**config.mk**
```make
export PLATFORM = ihp-sg13g2
export DESIGN_NAME = sevenseg_scan_reader
export DESIGN_NICKNAME = d
export VERILOG_FILES = /design/src/rtl/sevenseg_scan_reader.sv
export SDC_FILE = /design/constraint.sdc
export NUM_CORES = 1
export LEC_CHECK = 0
export CELL_PAD_IN_SITES_DETAIL_PLACEMENT = 0
export CELL_PAD_IN_SITES_GLOBAL_PLACEMENT = 1
export CORE_MARGIN = 17
export CORE_UTILIZATION = 30
export DETAILED_ROUTE_END_ITERATION = 8
export DONT_BUFFER_PORTS = 1
export HOLD_SLACK_MARGIN = 0.1
export PLACE_DENSITY_LB_ADDON = 0.1
export SLEW_MARGIN = 20
export SYNTH_ARGS = -nofsm -noshare
export SYNTH_HDL_FRONTEND = slang
export SYNTH_SLANG_ARGS = --single-unit
```
**constraint.sdc**
```tcl
create_clock -name clk -period 1.6 [get_ports clk]
set_input_delay 0.08 -clock clk [delete_from_list [all_inputs] [get_ports clk]]
set_output_delay 0.08 -clock clk [all_outputs]
set_load 0.005 [all_outputs]
```
**src/rtl/sevenseg_scan_reader.sv**
```systemverilog
`default_nettype none
// ============================================================================
// sevenseg_scan_reader : samples a multiplexed 7-segment bus and rebuilds the
// BCD value per digit. Option SEVENSEG_READER_ACTIVE_LOW_EN inverts the pins.
// Revision: 1.0
// ============================================================================
module sevenseg_scan_reader #(
    parameter int NUM_DIGITS    = 4,
    parameter int STABLE_CYCLES = 4
) (
    input  logic                    clk,
    input  logic                    reset,
    input  logic [6:0]              seg_in,
    input  logic [NUM_DIGITS-1:0]   dig_sel,
    output logic [4*NUM_DIGITS-1:0] digits,
    output logic [NUM_DIGITS-1:0]   blank,
    output logic [NUM_DIGITS-1:0]   err,
    output logic                    capture_pulse,
    output logic                    frame_valid
);
    localparam int c_vec_w = 7 + NUM_DIGITS;
    localparam int c_cnt_w = $clog2(STABLE_CYCLES + 1);
    localparam logic [c_cnt_w-1:0] c_cnt_max = c_cnt_w'(STABLE_CYCLES);

    typedef enum logic [1:0] {
        S_IDLE    = 2'd0,
        S_SETTLE  = 2'd1,
        S_CAPTURE = 2'd2,
        S_HOLD    = 2'd3
    } state_t;

    state_t                r_state;
    logic [c_vec_w-1:0]    w_pins;
    logic [c_vec_w-1:0]    r_sync1;
    logic [c_vec_w-1:0]    r_sync2;
    logic [c_vec_w-1:0]    r_prev;
    logic [c_cnt_w-1:0]    r_cnt;
    logic [c_cnt_w-1:0]    w_cnt_inc;
    logic [NUM_DIGITS-1:0] r_seen;
    logic [NUM_DIGITS-1:0] w_seen_next;
    logic [NUM_DIGITS-1:0] w_sel;
    logic [6:0]            w_seg;
    logic                  w_same;
    logic                  w_onehot;
    logic [5:0]            w_dec;

`ifdef SEVENSEG_READER_ACTIVE_LOW_EN
    assign w_pins = ~{seg_in, dig_sel};
`else
    assign w_pins = {seg_in, dig_sel};
`endif

    // Result layout: {blank, err, digit[3:0]}
    function automatic logic [5:0] decode_seg(input logic [6:0] seg);
        case (seg)
            7'b1111110: decode_seg = {2'b00, 4'd0};
            7'b0110000: decode_seg = {2'b00, 4'd1};
            7'b1101101: decode_seg = {2'b00, 4'd2};
            7'b1111001: decode_seg = {2'b00, 4'd3};
            7'b0110011: decode_seg = {2'b00, 4'd4};
            7'b1011011: decode_seg = {2'b00, 4'd5};
            7'b1011111: decode_seg = {2'b00, 4'd6};
            7'b1110000: decode_seg = {2'b00, 4'd7};
            7'b1111111: decode_seg = {2'b00, 4'd8};
            7'b1111011: decode_seg = {2'b00, 4'd9};
            7'b0000000: decode_seg = {2'b10, 4'hF};
            default:    decode_seg = {2'b01, 4'hE};
        endcase
    endfunction

    assign w_seg       = r_sync2[c_vec_w-1 -: 7];
    assign w_sel       = r_sync2[NUM_DIGITS-1:0];
    assign w_same      = (r_sync2 == r_prev);
    assign w_onehot    = (w_sel != '0) && ((w_sel & (w_sel - NUM_DIGITS'(1))) == '0);
    assign w_cnt_inc   = (r_cnt == c_cnt_max) ? r_cnt : r_cnt + c_cnt_w'(1);
    assign w_seen_next = r_seen | w_sel;
    assign w_dec       = decode_seg(w_seg);

    always_ff @(posedge clk or posedge reset) begin
        if (reset) begin
            r_sync1       <= '0;
            r_sync2       <= '0;
            r_prev        <= '0;
            r_cnt         <= '0;
            r_seen        <= '0;
            r_state       <= S_IDLE;
            digits        <= '0;
            blank         <= '1;
            err           <= '0;
            capture_pulse <= 1'b0;
            frame_valid   <= 1'b0;
        end else begin
            r_sync1       <= w_pins;
            r_sync2       <= r_sync1;
            r_prev        <= r_sync2;
            capture_pulse <= 1'b0;
            frame_valid   <= 1'b0;
            case (r_state)
                S_IDLE: begin
                    r_cnt <= '0;
                    if (w_onehot) r_state <= S_SETTLE;
                end
                S_SETTLE: begin
                    if (!w_same) begin
                        r_cnt <= '0;
                        if (!w_onehot) r_state <= S_IDLE;
                    end else begin
                        r_cnt <= w_cnt_inc;
                        // The slot is written on the edge that completes the count
                        if (w_cnt_inc == c_cnt_max) begin
                            for (int i = 0; i < NUM_DIGITS; i++) begin
                                if (w_sel[i]) begin
                                    digits[4*i +: 4] <= w_dec[3:0];
                                    blank[i]         <= w_dec[5];
                                    err[i]           <= w_dec[4];
                                end
                            end
                            capture_pulse <= 1'b1;
                            if (&w_seen_next) begin
                                frame_valid <= 1'b1;
                                r_seen      <= '0;
                            end else begin
                                r_seen <= w_seen_next;
                            end
                            r_state <= S_CAPTURE;
                        end
                    end
                end
                S_CAPTURE, S_HOLD: begin
                    if (!w_same) begin
                        r_cnt   <= '0;
                        r_state <= w_onehot ? S_SETTLE : S_IDLE;
                    end else begin
                        r_cnt   <= w_cnt_inc;
                        r_state <= S_HOLD;
                    end
                end
                default: r_state <= S_IDLE;
            endcase
        end
    end

endmodule
`default_nettype wire

```
==> reports/qor.yml, run 1 <==
clock_path_buffers: 2
fp.coreArea_sq_um: 15900
initial_utilization_pct: 31.0
final-instance-count-excl-fill: 267
status: "finished, violations left"
layout_setup_ws_ps: 212
ys_seq_elements: 68
cts_root_buf: "buf_4"
avgSynthCellArea_sq_um: 23.7
rsz0062_at_grt: "no"
drt_iter0_drc: 85
hold_path.class: "in -> reg"
place_inst: 226
skew_ps: 4.16
grt_pass1_vias: 1836
grt_overflow: 0
drc: 0
powerDensity_nw_per_um2: 653
num-nets-final: 270
critPathMaxFanout: 8
syn_to_final_growth_pct: 14.5
endpoint_kind: "register"
nWellTaps: 0
critPathArrivalTime_ps: 1600
finalPower_mw: 3.69
finalCriticalPeriod_ps: 1390
cts_setup_buffers: 0
cts.sinks: 68
rows: 33
wl_metal2_um: 4440
io_pins: 39
final_common_cell: "dfrbpq_1"
routedWlPerCell_um: 30.9
post-route-period-util_pct: 86.8
synthDistinctLibCells: 28
num_antenna_cells: 0
cts.repair.resized: 0
ant_nets: 0
drv_cap: 0
hpwlAfterDp_um: 6200
tightest_slew_ps: 248
place.gp.congestion: 0.489
netlist_area_sq_um: 4930
dr_wl_metal4_um: 116
die_h_um: 162
failed_checks: "fanout limit"
p_leak_nw: 679
antenna_found_initial: 0
die-area_sq_um: 26300
layout-drive-gt1-share_pct: 9.36
ys.warnings.count: 1
final_cell_mix: "68 x dfrbpq_1, 28 x inv_1, 22 x buf_1"
drv_slew: 0
setup_viol: 0
yosysSeqAreaShare_pct: 67.6
ir_drop_mv: 3.94
tritoncts: "built"
syn_inst: 208
place_ws_ps: 205
htree_num_levels: 4
numCtsBuffers: 17
top_layer: "Metal4"
finalSetupTns_ps: 0
clk_latency_ps: 330
worstSetupPathType: "reg -> reg"
io_buffers: 0
die_x_um: 162
fmax_mhz: 720
syn-num-nets: 221
slew-limit-headroom_pct: 90.1
drv_fanout: 1
track_usage_pct: 4.79
drt-pass1-iter-count: 4
viasPerCell: 6.18
finalHoldViolCount: 0
path_clk_slew_ps: 30
cp_data_required_time_ps: 1810
metal3_length_um: 3690
wl_um: 8240
cts_hold_buf: 12
num_vias: 1650
grt_first_pass_wirelength_um: 13400
grt_max_degree: 17
cp-start-kind: "register"
[registers in the layout, indices dropped and copies added, names as in the netlist, 3 cells and up]
name	cells
r_prev	11
digits	16
err	4
r_cnt	3
blank	4
r_sync2	11
r_seen	4
r_sync1	11
[synth_stat cells]
library cell,count,area (sq um)
a21o_1,1,12.7
a21oi_1,15,136
a221oi_1,2,29.0
a22oi_1,4,43.4
and2_1,5,45.4
and3_1,7,88.9
buf_1,1,7.26
buf_2,1,9.07
buf_4,1,14.5
buf_8,4,94.3
dfrbpq_1,68,3330
inv_1,16,87.1
mux2_1,20,363
nand2_1,5,36.3
nand2_2,4,43.5
nand2b_1,2,18.1
nand3_1,4,36.3
nand3b_1,1,12.7
nand4_1,3,32.7
nor2_1,6,43.5
nor2b_1,6,54.4
nor3_1,3,27.2
nor4_1,3,32.7
nor4_2,1,21.8
o21ai_1,8,72.6
or2_1,2,18.1
xnor2_1,13,189
xor2_1,2,29.0
[per-layer routing]
metal   track usage, %  vias to the layer above
Metal1               -                      874
Metal2            11.9                      749
Metal3            7.75                       27
Metal4               0                        0
Metal5               0                        -
[worst max-delay path, cell delays in order, from the launching register on]
cell	delay (ps)
dfrbpq_1	260
xnor2_1	130
nand4_1	170
nor4_2	160
buf_2	170
nand2_2	200
mux2_1	180
[where the power goes]
group / internal [mW] / total [mW] / switching (mW)
combinational: 0.0474 / 0.108 / 0.0608
sequential: 2.31 / 2.33 / 0.0149
clock: 0.774 / 1.25 / 0.478
[cell type report]
| cell class | count | area (sq um) |
|---|---|---|
| fillers | 981 | 10300 |
| flip-flops and latches | 68 | 3330 |
| multi-input cells | 117 | 1390 |
| clock buffers | 17 | 392 |
| repair buffers | 37 | 383 |
| inverters | 16 | 87.1 |
| clock inverters | 12 | 65.3 |
[kinds of logic (layout without fill, tap and decap cells)]
logic type,Yosys count,after routing,synth area share [%]
compound gates,30,30,5.96
buf+inv,23,82,4.31
xor+xnor,15,15,4.42
simple gates,52,52,10.4
flops,68,68,67.6
mux,20,20,7.36
[metrics by stage]
step | hold WS, ps | instance area [sq um] | util [%]
floorplan | 112 | 4930 | -
global placement | 112 | 4990 | 31.3
detailed placement | 112 | 4990 | 31.3
CTS | 120 | 5640 | 35.4
global route | 113 | 5640 | 35.4
finish | 143 | 5640 | 35.4
[worst paths after layout]
check / startpoint / slack, ps / to / cells past startpoint
max: r_sync2[5] / 210 / digits[1] / 6
min: seg_in[6] / 140 / r_sync1[10] / 1
max reg2reg: r_sync2[5] / 210 / digits[1] / 6
min reg2reg: r_sync1[7] / 190 / r_sync2[7] / 0
max in group asynchronous: reset / 680 / r_sync2[0] / 4
min in group asynchronous: reset / 410 / r_sync1[5] / 2
(Power assumes the default switching activity.)
==> inputs of run 2 (changes only) <==
ABC_AREA = 1   (was default)
==> reports/qor.yml, run 2 <==
status: "finished, violations left"
failed_checks: "fanout limit"
netlist_area_sq_um: 5080  # +3.0%
finalHoldViolCount: 0  # unchanged
avgSynthCellArea_sq_um: 18.0  # -24%
cts.repair.resized: 0  # unchanged
drc: 0  # unchanged
io_pins: 39  # unchanged
grt_pass1_vias: 2161  # +18%
drv_cap: 0  # unchanged
worstSetupPathType: "reg -> reg"
nWellTaps: 0  # unchanged
grt_max_degree: 17  # unchanged
hold_path.class: "in -> reg"
p_leak_nw: 665  # -2.0%
ant_nets: 0  # unchanged
critPathMaxFanout: 6  # -2
die_x_um: 164  # +1.2%
cp-start-kind: "register"
path_clk_slew_ps: 30  # about the same
post-route-period-util_pct: 85.4  # -1.4 points
cts_root_buf: "buf_4"
die-area_sq_um: 26900  # +2.4%
drt_iter0_drc: 77  # -9.4%
endpoint_kind: "register"
tightest_slew_ps: 244  # -3.77 ps
num_antenna_cells: 0  # unchanged
num-nets-final: 350  # +30%
drt-pass1-iter-count: 4  # unchanged
place.gp.congestion: 0.469  # -4.0%
synth_common_cells: "99 x nand2_1, 68 x dfrbpq_1, 29 x inv_1"
yosysSeqAreaShare_pct: 65.6  # -2.0 points
drv_slew: 0  # unchanged
initial_utilization_pct: 31.4  # +0.45 points
synth_area_leaders: "dfrbpq_1 66%, nand2_1 14%, xnor2_1 3.7%"
synth_top_area_share_pct: 65.6  # -2.0 points
die_h_um: 164  # +1.2%
largest-register: "digits"
postLayoutCoreUtil_pct: 36.8  # +1.4 points
ir_drop_mv: 9.34  # +140%
place_inst: 304  # +35%
final_common_cell: "nand2_1"
viasPerCell: 5.47  # -11%
dpl_cell_area_sq_um: 5260  # +5.4%
track_usage_pct: 5.02  # +0.23 points
setup_viol: 0  # unchanged
hold_depth: 1  # unchanged
grt_first_pass_wirelength_um: 14400  # +7.3%
fmax_mhz: 732  # +1.6%
place_ws_ps: 107  # -97.2 ps
layout_setup_ws_ps: 234  # +22.2 ps
clock_path_buffers: 2  # unchanged
antenna_found_initial: 0  # unchanged
finalSetupTns_ps: 0  # unchanged
final_cell_mix: "99 x nand2_1, 68 x dfrbpq_1, 41 x inv_1"
largest_reg_flops: 16  # unchanged
layout-drive-gt1-share_pct: 10.7  # +1.3 points
htree_num_levels: 4  # unchanged
rows: 33  # unchanged
ys.warnings.count: 1  # unchanged
finalPower_mw: 3.77  # +2.3%
wl_um: 8820  # +7.1%
whs_ps: 143  # +0.0820 ps
powerDensity_nw_per_um2: 633  # -3.0%
tritoncts: "built"
cts.sinks: 68  # unchanged
num_vias: 1898  # +15%
skew_ps: 8.34  # +4.18 ps
io_buffers: 0  # unchanged
rsz0062_at_grt: "no"
cp_data_required_time_ps: 1820  # about the same
final-instance-count-excl-fill: 347  # +30%
drv_fanout: 1  # unchanged
clk_latency_ps: 330  # about the same
syn_to_final_growth_pct: 17.3
routedWlPerCell_um: 25.4  # -18%
critPathArrivalTime_ps: 1580  # -20 ps
post-route-cell-area_sq_um: 5950  # +5.5%
hpwlAfterDp_um: 6580  # +6.1%
grt_overflow: 0  # unchanged
finalCriticalPeriod_ps: 1370  # -22.2 ps
syn_inst: 282  # +36%
synthMostInstantiatedCell: "nand2_1"
slew-limit-headroom_pct: 90.3  # +0.15 points
synthDistinctLibCells: 19  # -32%
synth_flop_cell: "dfrbpq_1"
ys_seq_elements: 68  # unchanged
numCtsBuffers: 17  # unchanged
reg2reg_depth: 11  # +5
fp.coreArea_sq_um: 16200  # +1.5%
syn-num-nets: 295  # +33%
yosysTopAreaCell: "dfrbpq_1"
==> run 2: cell count changes in the layout (fill, tap and decap cells not counted), moves of 4 or more <==
cell	previous run	this run
nand3_1	4	9
and3_1	7	0
and2_1	5	1
o21ai_1	8	2
inv_1	28	41
nor2_1	6	18
nand2_1	5	99
nor3_1	3	7
a21oi_1	15	9
mux2_1	20	0
nor2_2	0	8
==> run 2: worst paths after layout <==
| check | slack, ps | start | end |
|---|---|---|---|
| min in group asynchronous | 400 | reset | digits[2] |
| max | 230 | r_sync2[1] | digits[7] |
| min | 140 | seg_in[6] | r_sync1[10] |
| max reg2reg | 230 | r_sync2[1] | digits[7] |
| max in group asynchronous | 740 | reset | r_prev[6] |
| min reg2reg | 190 | r_sync1[3] | r_sync2[3] |
==> run 2: cell families after synthesis <==
logic type	after synthesis	share of synthesized area [%]
xor gates and xnor gates	13	3.72
DFF	68	65.6
and+or+nand+nor	160	25.4
buffers and inverters	29	3.11
AOI/OAI and AO/OA	12	2.18
==> run 2: layout make-up <==
type / instances / area [sq um]
clock buffers: 17 / 392
clock inverters: 12 / 65.3
fillers: 1045 / 10200
inverters: 29 / 158
multi-input cells: 185 / 1590
flip-flops and latches: 68 / 3330
repair buffers: 36 / 421
==> run 2: worst max-delay path, stage by stage, from the launching register on <==
cell      delay (ps)
dfrbpq_1         260
xnor2_1          160
nand2_1          100
nor2b_2           60
nand2_2           60
nor2_2            80
nand3_1           90
buf_1            160
nor2_2            90
buf_4            120
nand2_1           50
nand2_1           30
==> run 2: routing by layer <==
layer,vias to the layer above,track usage [%],routed length [um]
Metal2,848,11.8,4680
Metal4,0,0,0
Metal3,0,8.59,4150
Metal5,-,0,0
Metal1,1050,-,-
==> run 2: timing repair <==
action                                  4_1_cts  5_1_grt
endpoints found under the hold margin        15        1
hold buffers                                 12        1
endpoints found under the setup margin        0       27
setup buffers                                 0        1
==> run 2: where the power goes <==
part / internal [mW] / switching, mW / total (mW)
clock: 0.775 / 0.487 / 1.26
sequential: 2.33 / 0.0243 / 2.35
combinational: 0.0653 / 0.0930 / 0.158
total: 3.17 / 0.604 / 3.77
==> inputs of run 3 (changes only) <==
CORE_ASPECT_RATIO = 1.1   (was default)
==> reports/qor.yml, run 3 (same netlist as run 2, synthesis figures left out) <==
whs_ps: 82.0  # -60.8 ps
slew-limit-headroom_pct: 88.5  # -1.8 points
finalHoldViolCount: 0  # unchanged
failed_checks: "fanout limit"
path_cells: "xnor2_1 > nand2_1 > nor2b_2 > nand2_2 > nor2_2 > nand3_1 > buf_1 > nor2_2 > buf_8 > nand2_1 > nand2_1"
drt-pass1-iter-count: 4  # unchanged
largest_reg_flops: 16  # unchanged
io_buffers: 0  # unchanged
ir_drop_mv: 8.24  # -12%
cp_data_required_time_ps: 1810  # about the same
drv_fanout: 1  # unchanged
status: "finished, violations left"
worstSetupPathType: "reg -> reg"
wl_um: 9310  # +5.5%
num_vias: 1936  # +2.0%
fp.coreArea_sq_um: 16300  # +0.95%
viasPerCell: 5.64  # +3.2%
die_h_um: 170  # +3.9%
hold_path.class: "in -> async"
num-nets-final: 346  # -1.1%
die-area_sq_um: 26900  # about the same
numCtsBuffers: 17  # unchanged
grt_first_pass_wirelength_um: 14700  # +2.0%
rsz0062_at_grt: "no"
endpoint_kind: "register"
drv_cap: 0  # unchanged
tritoncts: "built"
p_leak_nw: 676  # +1.6%
slowest_delay_ps: 250  # about the same
nFillCells: 1063  # +1.7%
drc: 0  # unchanged
antenna_found_initial: 0  # unchanged
critPathMaxFanout: 6  # unchanged
track_usage_pct: 5.07  # +0.055 points
skew_ps: 3.89  # -4.45 ps
cts.sinks: 68  # unchanged
cp-start-kind: "register"
finalSetupTns_ps: 0  # unchanged
final_cell_mix: "99 x nand2_1, 68 x dfrbpq_1, 41 x inv_1"
grt_max_degree: 17  # unchanged
ant_nets: 0  # unchanged
num_antenna_cells: 0  # unchanged
hpwlAfterDp_um: 6840  # +3.9%
syn_to_final_growth_pct: 16.3
place.gp.congestion: 0.475  # +1.3%
io_pins: 39  # unchanged
post-route-period-util_pct: 87.2  # +1.8 points
powerDensity_nw_per_um2: 639  # +0.93%
multi_input_area_sq_um: 1590  # unchanged
routedWlPerCell_um: 27.1  # +6.8%
fmax_mhz: 717  # -2.1%
dr_wl_metal4_um: 72  # +72 um
finalCriticalPeriod_ps: 1390  # +28.7 ps
postLayoutCoreUtil_pct: 36.2  # -0.65 points
path_clk_slew_ps: 30  # about the same
tightest_slew_ps: 289  # +44.6 ps
setup_viol: 0  # unchanged
final_common_cell: "nand2_1"
die_x_um: 158  # -3.7%
cts.repair.resized: 0  # unchanged
cts_root_buf: "buf_4"
grt_overflow: 0  # unchanged
layout-drive-gt1-share_pct: 11.4  # +0.71 points
largest-register: "digits"
initial_utilization_pct: 31.1  # -0.30 points
critPathArrivalTime_ps: 1610  # +30 ps
wl_metal2_um: 5070  # +8.4%
metal3_length_um: 4170  # +0.55%
htree_num_levels: 4  # unchanged
cp_slowest_cell: "dfrbpq_1"
grt_pass1_vias: 2101  # -2.8%
drv_slew: 0  # unchanged
rows: 35  # +6.1%
clk_latency_ps: 330  # about the same
clock_path_buffers: 2  # unchanged
drt_iter0_drc: 49  # -36%
nWellTaps: 0  # unchanged
regArea_sq_um: 3330  # unchanged
cpMostUsedCell: "nand2_1"
## run 3: cell count changes in the layout (fill, tap and decap cells not counted)
| cell | before | now |
|---|---|---|
| buf_1 | 19 | 15 |
| buf_2 | 1 | 4 |
| dlygate4sd3_1 | 13 | 11 |
| buf_4 | 2 | 1 |
## run 3: per-stage QoR
stage / instance area [sq um] / std cells / setup slack, ps / total power, mW
floorplan: 5080 / 282 / 124 / 2.48
global placement: 5230 / 300 / 83.6 / 2.52
detailed placement: 5230 / 300 / 79.2 / 2.52
CTS: 5860 / 340 / 51.2 / 3.81
global route: 5910 / 343 / 22.3 / 3.92
finish: 5910 / 343 / 205 / 3.78
## run 3: power breakdown
group	internal [mW]	switching [mW]
sequential	2.33	0.0236
clock	0.774	0.491
combinational	0.0615	0.0970
## run 3: final timing paths
check                            from    endpoint  slack [ps]  cells after the start
max                        r_sync2[1]  digits[12]         210                     11
min in group clk            seg_in[5]  r_sync1[9]         140                      1
max in group asynchronous       reset  digits[13]        1060                      3
min                             reset   digits[9]          80                      1
max reg2reg                r_sync2[1]  digits[12]         210                     11
min reg2reg                r_sync1[4]  r_sync2[4]         190                      0
## run 3: what timing repair did
action	4_1_cts	5_1_grt
setup buffers	0	3
setup endpoints to repair	0	28
hold buffers	11	0
hold endpoints to repair	11	0
## run 3: cell type report
class                      instances  area share, %
sequential                        68           56.4
multi-input combinational        185           26.9
clock buffer                      17           6.64
timing repair buffer              32           6.30
inverter                          29           2.67
clock inverter                    12           1.11
## run 3: critical path: cells and delay by family (launching register included)
family                 cells  cell delay (ps)
AND/OR/NAND/NOR            8              600
XOR/XNOR                   1              180
flip-flops                 1              250
buffers and inverters      2              250
## run 3: metal layers
layer | GRT usage, % | share of wire (%) | vias to the layer above
Metal3 | 8.44 | 45 | 20
Metal1 | - | - | 1047
Metal2 | 12.2 | 54 | 869
Metal5 | 0 | 0 | -
Metal4 | 0 | 0.77 | 0
